`config.mk`:
```
export PLATFORM = ihp-sg13g2
export DESIGN_NAME = loop_issue_ctrl
export DESIGN_NICKNAME = d
export VERILOG_FILES = /design/src/rtl/loop_issue_ctrl.sv
export SDC_FILE = /design/constraint.sdc
export NUM_CORES = 1
export LEC_CHECK = 0
export ABC_CLOCK_PERIOD_IN_PS = 1600
export BUFFER_PORTS_ARGS = -buffer_cell sg13g2_buf_2
export CAP_MARGIN = 10
export CORE_UTILIZATION = 40
export DETAILED_ROUTE_END_ITERATION = 10
export PLACE_DENSITY = 0.74
export SLEW_MARGIN = 20
export SYNTH_ARGS = -nofsm -noshare
export SYNTH_HDL_FRONTEND = slang
export SYNTH_SLANG_ARGS = --single-unit
```
`constraint.sdc`:
```
create_clock -name i_clk -period 1.6 [get_ports i_clk]
set_clock_uncertainty 0.2 [all_clocks]
set_input_delay 0.32 -clock i_clk [delete_from_list [all_inputs] [get_ports i_clk]]
set_output_delay 0.32 -clock i_clk [all_outputs]
set_load 0.005 [all_outputs]
```
`src/rtl/loop_issue_ctrl.sv`:
```
// loop_issue_ctrl: sequences a nested loop counter and offers one iteration per downstream handshake
package loop_issue_pkg;
    typedef struct packed {
        logic dval;
        logic inc;
        logic reset;
    } lp_ctl_t;
endpackage

module loop_issue_ctrl
    import loop_issue_pkg::*;
#(
    parameter int NDepth   = 3,
    parameter int IdxMaxDW = 11,
    parameter int CntDW    = 33
) (
    input  logic                i_clk,
    input  logic                i_rst,
    input  logic                i_cfg_val,
    output logic                o_cfg_rdy,
    input  logic [IdxMaxDW-1:0] i_cfg_size [NDepth],
    output logic [IdxMaxDW-1:0] o_loopSize [NDepth],
    output lp_ctl_t             o_ctl,
    input  logic [NDepth-1:0]   i_loopEnd,
    output logic                o_issue_val,
    input  logic                i_issue_rdy,
    output logic                o_last,
    input  logic                i_abort,
    output logic                o_done,
    output logic                o_err,
    output logic [CntDW-1:0]    o_issue_cnt
);
    typedef enum logic [1:0] {IDLE, START, RUN, DONE} state_t;

    // Counter reset also serves as the abort command so the loop counter never holds stale indices
    localparam lp_ctl_t CtlRst = '{dval: 1'b1, inc: 1'b0, reset: 1'b1};
    localparam lp_ctl_t CtlInc = '{dval: 1'b1, inc: 1'b1, reset: 1'b0};

    state_t               state_q, state_d;
    logic [IdxMaxDW-1:0]  size_q [NDepth];
    logic [IdxMaxDW-1:0]  size_d [NDepth];
    logic [CntDW-1:0]     cnt_q, cnt_d;
    logic                 err_q, err_d;
    logic                 any_zero;

    // A zero trip count at any level makes the whole configuration meaningless
    always_comb begin
        any_zero = 1'b0;
        for (int l = 0; l < NDepth; l++) any_zero = any_zero | (i_cfg_size[l] == '0);
    end

    // Next-state and handshake decode; outputs depend only on state and live inputs
    always_comb begin
        state_d     = state_q;
        size_d      = size_q;
        cnt_d       = cnt_q;
        err_d       = err_q;
        o_ctl       = '0;
        o_cfg_rdy   = state_q == IDLE;
        o_issue_val = state_q == RUN;
        o_last      = o_issue_val & (&i_loopEnd);
        o_done      = state_q == DONE;
        case (state_q)
            IDLE: begin
                if (i_cfg_val && any_zero) err_d = 1'b1;
                else if (i_cfg_val) begin
                    size_d  = i_cfg_size;
                    err_d   = 1'b0;
                    cnt_d   = '0;
                    state_d = START;
                end
            end
            START: begin
                o_ctl   = CtlRst;
                state_d = i_abort ? IDLE : RUN;
            end
            RUN: begin
                if (i_abort) begin
                    o_ctl   = CtlRst;
                    state_d = IDLE;
                end else if (i_issue_rdy) begin
                    o_ctl   = CtlInc;
                    cnt_d   = cnt_q + 1'b1;
                    state_d = o_last ? DONE : RUN;
                end
            end
            default: state_d = IDLE;
        endcase
    end

    // State registers with synchronous reset
    always_ff @(posedge i_clk) begin
        if (i_rst) begin
            state_q <= IDLE;
            cnt_q   <= '0;
            err_q   <= 1'b0;
            for (int l = 0; l < NDepth; l++) size_q[l] <= '0;
        end else begin
            state_q <= state_d;
            cnt_q   <= cnt_d;
            err_q   <= err_d;
            size_q  <= size_d;
        end
    end

    assign o_loopSize  = size_q;
    assign o_issue_cnt = cnt_q;
    assign o_err       = err_q;
endmodule

```
==> results of run 1 <==
==> sequential cells by signal, summed over array words and instances (netlist names) <==
name and cells:
o_err 1, o_issue_cnt 33, o_loopSize 33, state_q 2
==> per-stage QoR <==
step	cells	setup WS, ns	utilization
2_1_floorplan	454	0.00717	-
3_3_place_gp	653	-0.196	0.565
6_report	698	-0.0164	0.614
4_1_cts	690	-0.0153	0.606
3_5_place_dp	653	-0.183	0.565
5_1_grt	698	-0.0969	0.614
==> layout make-up <==
class                   instances  area [um^2]  share of cell area
tie cells                      69          501              0.0540
multi-input cells             287         2700               0.291
clock buffers                  17          392              0.0423
clock inverters                11         59.9             0.00646
inverters                       8         49.0             0.00529
repair buffers                237         2190               0.236
flip-flops and latches         69         3380               0.365
==> power breakdown <==
| part | switching [W] | internal, W |
|---|---|---|
| sequential | 0.0000165 | 0.00240 |
| combinational | 0.000160 | 0.000149 |
| clock | 0.000483 | 0.000773 |
| total | 0.000659 | 0.00332 |
==> per-layer routing <==
layer	share of wire	GRT usage	wire (um)	vias up
Metal1	-	-	-	1938
Metal2	0.56	0.214	8560	1578
Metal3	0.41	0.122	6200	83
Metal4	0.030	0.00176	457	0
Metal5	0	0	0	-
==> final timing paths <==
check                              startpoint                            to  slack, ns  depth (start not counted)
hold reg to reg    o_loopSize[7]$_SDFFE_PP0P_    o_loopSize[7]$_SDFFE_PP0P_       0.10                          2
hold / removal                 i_cfg_size[19]   o_loopSize[19]$_SDFFE_PP0P_       0.02                          4
setup reg to reg  o_issue_cnt[0]$_SDFFE_PP0P_  o_issue_cnt[27]$_SDFFE_PP0P_       0.07                          7
setup / recovery      state_q[1]$_SDFFE_PP0P_                        o_last      -0.02                          6
==> kinds of logic after synthesis <==
kind of cell | Yosys count | share of synthesized area
and+or+nand+nor | 185 | 0.263
AOI/OAI and AO/OA | 88 | 0.129
xor gates and xnor gates | 14 | 0.0323
buffers and inverters | 29 | 0.0375
other | 1 | 0.00115
DFF | 69 | 0.537
==> worst reg2reg max path, delay by kind of cell (launching register included) <==
family / cells / stage delay [ns]
buffers and inverters: 2 / 0.21
AOI/OAI and AO/OA: 1 / 0.09
DFF: 1 / 0.19
and+or+nand+nor: 4 / 0.70
==> timing repair <==
item                                   4_1_cts  5_1_grt
hold buffers                                 4        0
setup buffers                                5        8
resized for setup                           13       13
setup endpoints to repair                   21       32
gates cloned                                 0        0
endpoints found under the hold margin        4        0
pin swaps                                    2        5
==> placed cells by master, fill, tap and decap left out, types with 2 or more instances in the layout <==
master,Yosys,final
dfrbpq_1,69,69
xor2_1,3,3
tiehi,1,69
nand2b_1,3,3
nor4_1,8,8
nand2_2,0,4
nor3_1,5,5
and2_1,7,7
inv_1,8,18
xnor2_1,11,11
buf_2,1,125
nand3_1,14,14
or4_1,3,3
or3_1,9,9
and3_1,3,3
a21oi_1,63,62
nor2b_2,1,2
nor2_1,23,22
nand2_1,83,79
buf_1,16,90
buf_4,3,11
a21o_1,2,2
buf_8,1,24
and4_1,7,5
nor2b_1,3,2
and4_2,0,2
nand3b_1,5,5
nand4_1,9,9
dlygate4sd3_1,0,4
o21ai_1,22,22
==> results.toml, run 1 <==
[outcome]
status = "complete, but fails checks"
violations = "max-fanout violations, negative setup slack"

[detailed_routing]
wl_per_cell_um = 21.8
antenna_left = 0
vias = 3599
dr.pass1.iters = 4
first_iter_violations = 210
routed_via_density = 5.16
drc = 0
wirelength_mm = 15.2

[cells_and_area]
fin_area_um2 = 9270
fin_nets = 730
drive_above_1_share = 0.248
fillerInstances = 833
antennaDiodeCount = 0
areaGrowthSynthToFinish_pct = 47.3

[synth]
synth_top_area_share = 0.537
yosysMostFrequentCell = "nand2_1"
ys_top_cells_by_area = "dfrbpq_1 54%, nand2_1 9.6%, a21oi_1 9.1%, o21ai_1 3.2%, nor2_1 2.7%"
synth_cell_types = 30
yosysSeqAreaShare = 0.537
synthCells = 386
postSynthAreaPerCell_um2 = 16.3
netlist_area_um2 = 6290
synth_seq_cells = 69
synth_top_cell_by_area = "dfrbpq_1"
yosys_warnings = 1
netlist_top_cells_count = "83 x nand2_1, 69 x dfrbpq_1, 63 x a21oi_1, 23 x nor2_1, 22 x o21ai_1"
synth_ff_type = "dfrbpq_1"

[placed_design]
placed_area_um2 = 8520
gp_congestion = 0.544
hpwl_mm = 12.4
io_buffers = 114

[timing]
final-hold-violation-count = 0
period_needed_ns = 1.62
setup_violations = 3
drv_slew = 0
drv_fanout = 1
tns_ns = -0.0233
setup_slack_ns = -0.0164
relSlewSlack = 0.922
timing.fmax_mhz = 619
fin_crit_sh = 1.01
holdWs_ns = 0.0239
rsz0062_at_grt = "yes"
worst_pin_slew_ns = 0.195

[global_route]
antenna_found_initial = 0
grt_pass1_vias = 3782
grt_overflow = 0
globalRouteTotalUtil = 0.0816
grt_max_degree = 17
grt_pass1_wl_mm = 24.0

[pwr]
leakagePower_nw = 413
power_density_nw_per_um2 = 430
ir_worst_vdd_v = 0.00873
power_w = 0.00398

[floorplan]
taps = 0
core_um2 = 15100
rows = 32
fp.dieW_um = 160
initial_core_util = 0.417
chipHeight_um = 160
die_area_um2 = 25700
ios = 115

[critical_path]
cpMostUsedCell = "buf_2"
crit_path_max_fanout = 6
cp.arrival_ns = 1.10
critical_path_class = "reg -> out"
cp-start-kind = "flip-flop"
critPathSlowestCell = "dfrbpq_1"
critPathRequiredTime_ns = 1.08
end_kind = "primary output"
crit_path_cell_trace = "buf_2, nor2b_2, buf_2, buf_8, and4_1, buf_2"
path_buf_inv = 4
critPathTopFamily = "buffers and inverters"
slowest_delay_ns = 0.19

[cts]
clk_latency_ns = 0.33
cts-htree-levels = 4
clock_tree.root_cell = "buf_4"
cts_buffers = 17
cts_buffer_depth = 2
path_clk_slew_ns = 0.03
cts_tree = "built"
cts_sinks = 69

[job]
maxCapViolCount = 0

[worst_hold_path]
hold_class = "in -> reg"
(Power assumes the default switching activity.)
==> run 2, diff against run 1 <==
Settings changed: CORE_MARGIN set to 22, PLACE_DENSITY 0.74 to 0.68.
==> results.toml, run 2 (synthesized netlist as in run 1, its figures left out) <==
[outcome]
status = "complete, but fails checks"
violations = "max-fanout violations"

[timing]
period_needed_ns = 1.57
worst_pin_slew_ns = 0.220
drv_fanout = 1
relSlewSlack = 0.912
final-hold-violation-count = 0
timing.fmax_mhz = 637
rsz0062_at_grt = "yes"
holdWs_ns = 0.0250
fin_crit_sh = 0.981
drv_slew = 0
setup_violations = 0

[cts]
cts-htree-levels = 4
cts_sinks = 69
clk_latency_ns = 0.33
cts_tree = "built"
clock_tree.root_cell = "buf_4"
cts_buffer_depth = 2
path_clk_slew_ns = 0.03
cts_buffers = 17

[critical_path]
end_kind = "primary output"
critPathRequiredTime_ns = 1.08
cp.arrival_ns = 1.05
slowest_delay_ns = 0.18
critPathSlowestCell = "dfrbpq_1"
crit_path_cell_trace = "buf_2, nor2b_2, nor2b_2, nand2_2, inv_4, buf_8, buf_8"
cp-start-kind = "flip-flop"
critical_path_class = "reg -> out"
critPathTopFamily = "simple AND/OR/NAND/NOR gates"
crit_path_max_fanout = 6
path_buf_inv = 4

[floorplan]
fp.dieW_um = 169
initial_core_util = 0.415
core_um2 = 15200
chipHeight_um = 169
taps = 0
ios = 115
die_area_um2 = 28700
rows = 32

[placed_design]
gp_congestion = 0.546
io_buffers = 114
hpwl_mm = 12.4

[global_route]
grt_max_degree = 17
grt_pass1_wl_mm = 24.1
grt_overflow = 0
antenna_found_initial = 0
grt_pass1_vias = 3749
globalRouteTotalUtil = 0.0747

[pwr]
power_density_nw_per_um2 = 434
ir_worst_vdd_v = 0.00737
power_w = 0.00400
leakagePower_nw = 416

[cells_and_area]
seqCellArea_um2 = 3390
layout_common_cells = "130 x buf_2, 82 x nand2_1, 69 x tiehi"
multi_input_area_um2 = 2680
areaGrowthSynthToFinish_pct = 46.6
fillerInstances = 855
antennaDiodeCount = 0
fin_nets = 718
final_common_cell = "buf_2"
drive_above_1_share = 0.245

[detailed_routing]
antenna_left = 0
wl_metal3_mm = 6.90
wl_metal2_mm = 8.41
vias = 3575
wl_metal4_um = 349
wirelength_mm = 15.7
routed_via_density = 5.21
dr.pass1.iters = 4
first_iter_violations = 176
wl_per_cell_um = 22.8
drc = 0

[worst_hold_path]
hold_class = "in -> reg"

[job]
maxCapViolCount = 0
[run 2: changes by cell type in the layout (fill, tap and decap cells not counted), sizes merged]
cell,previous run,this run
dlygate4sd3,4,16
buf,250,226
[run 2: what timing repair did]
| action | in CTS | in global routing |
|---|---|---|
| endpoints found under the setup margin | 2 | 47 |
| hold buffers | 16 | 0 |
| setup buffers | 1 | 11 |
| resized for setup | 7 | 13 |
| endpoints found under the hold margin | 16 | 0 |
| pin swaps | 1 | 3 |
| cloned | 0 | 0 |
[run 2: area by class of cell]
type,count,share of cell area
Multi-Input combinational cell,287,0.290
Tie cell,69,0.0543
Clock inverter,11,0.00649
Timing Repair Buffer,225,0.234
Sequential cell,69,0.367
Inverter,8,0.00531
Clock buffer,17,0.0425
[run 2: path summary, 6_finish.rpt]
| path | start | end | slack, ns | cells after the start |
|---|---|---|---|---|
| max | state_q[0]$_SDFFE_PP0P_ | o_ctl[1] | 0.03 | 7 |
| min | i_cfg_size[31] | o_loopSize[31]$_SDFFE_PP0P_ | 0.03 | 4 |
| max reg2reg | o_issue_cnt[12]$_SDFFE_PP0P_ | o_issue_cnt[28]$_SDFFE_PP0P_ | 0.08 | 8 |
| min reg2reg | o_loopSize[3]$_SDFFE_PP0P_ | o_loopSize[3]$_SDFFE_PP0P_ | 0.10 | 2 |
[run 2: through the flow]
stage          utilization  setup WS [ns]  cells  cell area, um^2  TNS [ns]
5_1_grt              0.608        -0.0568    686             9220    -0.142
2_1_floorplan            -        0.00717    454             6780         0
4_1_cts              0.601       -0.00206    675             9100  -0.00206
3_3_place_gp         0.551         -0.180    630             8350     -9.77
6_report             0.608         0.0303    686             9220         0
3_5_place_dp         0.551         -0.187    630             8350     -9.39
[run 2: power breakdown]
group | internal [W] | total (W) | switching, W
registers | 0.00240 | 0.00242 | 0.0000166
clock network | 0.000773 | 0.00127 | 0.000497
logic | 0.000154 | 0.000313 | 0.000159
total | 0.00332 | 0.00400 | 0.000673
[run 2: worst reg2reg max path, stage by stage, from the launching register on]
cell and delay, ns:
dfrbpq_2 0.21, and4_1 0.18, nand4_1 0.15, buf_1 0.11
buf_1 0.09, or4_1 0.22, a21oi_1 0.10, xnor2_1 0.11
nor2_1 0.04
[run 2: routing by layer]
layer / GRT usage / part of all wire
Metal2: 0.188 / 0.54
Metal3: 0.118 / 0.44
Metal4: 0.000316 / 0.022
Metal5: 0 / 0
==> run 3, diff against run 2 <==
Settings changed: ABC_AREA set to 1, PLACE_DENSITY 0.68 to 0.69, SKIP_CTS_REPAIR_TIMING set to 1.
==> results.toml, run 3 <==
[floorplan]
initial_core_util = 0.411
rows = 32
ios = 115
fp.dieW_um = 168
taps = 0
die_area_um2 = 28200
core_um2 = 15000
chipHeight_um = 168

[placed_design]
io_buffers = 114
hpwl_mm = 12.3
gp_congestion = 0.575
place_ws_ns = -0.191
placed_area_um2 = 8410

[cells_and_area]
multi_input_area_um2 = 2370
fillerInstances = 846
seqCellArea_um2 = 3390
final_common_cell = "buf_2"
fin_area_um2 = 9170
drive_above_1_share = 0.265
antennaDiodeCount = 0
fin_nets = 749
areaGrowthSynthToFinish_pct = 49.0
layout_common_cells = "124 x buf_2, 89 x buf_1, 73 x inv_1"

[timing]
final-hold-violation-count = 0
holdWs_ns = 0.00978
fin_crit_sh = 1.04
setup_slack_ns = -0.0685
setup_violations = 4
worst_pin_slew_ns = 0.196
drv_fanout = 1
drv_slew = 0
period_needed_ns = 1.67
relSlewSlack = 0.922
timing.fmax_mhz = 599
rsz0062_at_grt = "yes"

[detailed_routing]
dr.pass1.iters = 4
wl_metal3_mm = 7.10
wl_per_cell_um = 21.2
vias = 3506
routed_via_density = 4.89
top_layer = "Metal5"
drc = 0
wirelength_mm = 15.2
wl_metal2_mm = 7.88
first_iter_violations = 120
antenna_left = 0
wl_metal4_um = 168

[critical_path]
cp-start-kind = "flip-flop"
cp.arrival_ns = 1.64
critPathRequiredTime_ns = 1.58
crit_path_cell_trace = "buf_2, nor2b_2, nand4_1, nor3_2, nand4_1, buf_2, inv_2, nand3_1, a221oi_1"
critical_path_class = "reg -> reg"
slowest_delay_ns = 0.21
critPathSlowestCell = "nand4_1"
crit_path_max_fanout = 3
end_kind = "flip-flop"

[pwr]
combPwrFrac = 0.097
power.share.sequential = 0.593
leakagePower_nw = 408
clockPowerShare = 0.309
power.internal_w = 0.00340
power_density_nw_per_um2 = 454
ir_worst_vdd_v = 0.00497
power_switching_w = 0.000755
switching_share = 0.181

[outcome]
status = "complete, but fails checks"
violations = "max-fanout violations, negative setup slack"

[cts]
cts_tree = "built"
cts_buffers = 17
cts_sinks = 69
cts-htree-levels = 4
path_clk_slew_ns = 0.03
clk_latency_ns = 0.33
clock_tree.root_cell = "buf_4"
cts_buffer_depth = 2

[synth]
yosysSeqAreaShare = 0.549
yosysMostFrequentCell = "dfrbpq_1"
synth_cell_types = 26
netlist_top_cells_count = "69 x dfrbpq_1, 67 x inv_1, 50 x a21oi_1, 41 x o21ai_1, 40 x nor2_1"
synth_ff_type = "dfrbpq_1"
netlist_area_um2 = 6150
ys_top_cells_by_area = "dfrbpq_1 55%, a21oi_1 7.4%, o21ai_1 6.0%, inv_1 5.9%, nor2_1 4.7%"
postSynthAreaPerCell_um2 = 15.0
synth_top_area_share = 0.549
synth_seq_cells = 69
synth_top_cell_by_area = "dfrbpq_1"
synthCells = 409
yosys_warnings = 1

[global_route]
grt_pass1_wl_mm = 23.1
globalRouteTotalUtil = 0.0728
grt_max_degree = 17
grt_overflow = 0
antenna_found_initial = 0
grt_pass1_vias = 3660

[job]
maxCapViolCount = 0

[worst_hold_path]
hold_class = "in -> reg"
[run 3: area by class of cell]
class,count,share of cell area
Sequential cell,69,0.369
Timing Repair Buffer,227,0.227
Tie cell,69,0.0546
Clock buffer,17,0.0427
Clock inverter,11,0.00653
Multi-Input combinational cell,256,0.258
Inverter,68,0.0419
[run 3: layer usage]
layer	GRT usage	up-vias
Metal1	-	1943
Metal4	0	6
Metal5	0	-
Metal2	0.170	1513
Metal3	0.126	44
[run 3: critical path: cells and delay by family, from the launching register on]
| family | cells | cell delay, ns |
|---|---|---|
| compound gates | 1 | 0.20 |
| buf+inv | 3 | 0.24 |
| flops | 1 | 0.18 |
| simple gates | 5 | 0.69 |
[run 3: path summary, 6_finish.rpt]
check / startpoint / end / slack [ns] / depth (start not counted)
worst max-delay path: o_issue_cnt[4]$_SDFFE_PP0P_ / o_issue_cnt[16]$_SDFFE_PP0P_ / -0.07 / 9
worst min register to register: o_loopSize[29]$_SDFFE_PP0P_ / o_loopSize[29]$_SDFFE_PP0P_ / 0.09 / 2
worst max register to register: o_issue_cnt[4]$_SDFFE_PP0P_ / o_issue_cnt[16]$_SDFFE_PP0P_ / -0.07 / 9
worst min-delay path: i_cfg_size[24] / o_loopSize[24]$_SDFFE_PP0P_ / 0.01 / 3
[run 3: stage by stage]
step	power, W	std cells	TNS, ns	util
after floorplan	0.00264	477	0	-
after global placement	0.00287	672	-6.12	0.561
after detailed placement	0.00288	672	-7.11	0.561
after CTS	0.00418	700	-0.245	0.591
after global routing	0.00430	717	-1.57	0.612
final	0.00416	717	-0.123	0.612
[run 3: power by group through the flow]
stage / logic (W) / registers [W] / clock network, W
2_1_floorplan: 0.000151 / 0.00249 / 0
3_3_place_gp: 0.000383 / 0.00249 / 0
3_5_place_dp: 0.000391 / 0.00249 / 0
4_1_cts: 0.000393 / 0.00247 / 0.00132
5_1_grt: 0.000452 / 0.00247 / 0.00138
6_report: 0.000405 / 0.00247 / 0.00129
[run 3: kinds of logic after synthesis]
group | Yosys count | synth area share
other | 1 | 0.00118
flip-flops | 69 | 0.549
AND/OR/NAND/NOR | 162 | 0.230
AO/OA/AOI/OAI | 94 | 0.141
buffers and inverters | 83 | 0.0784
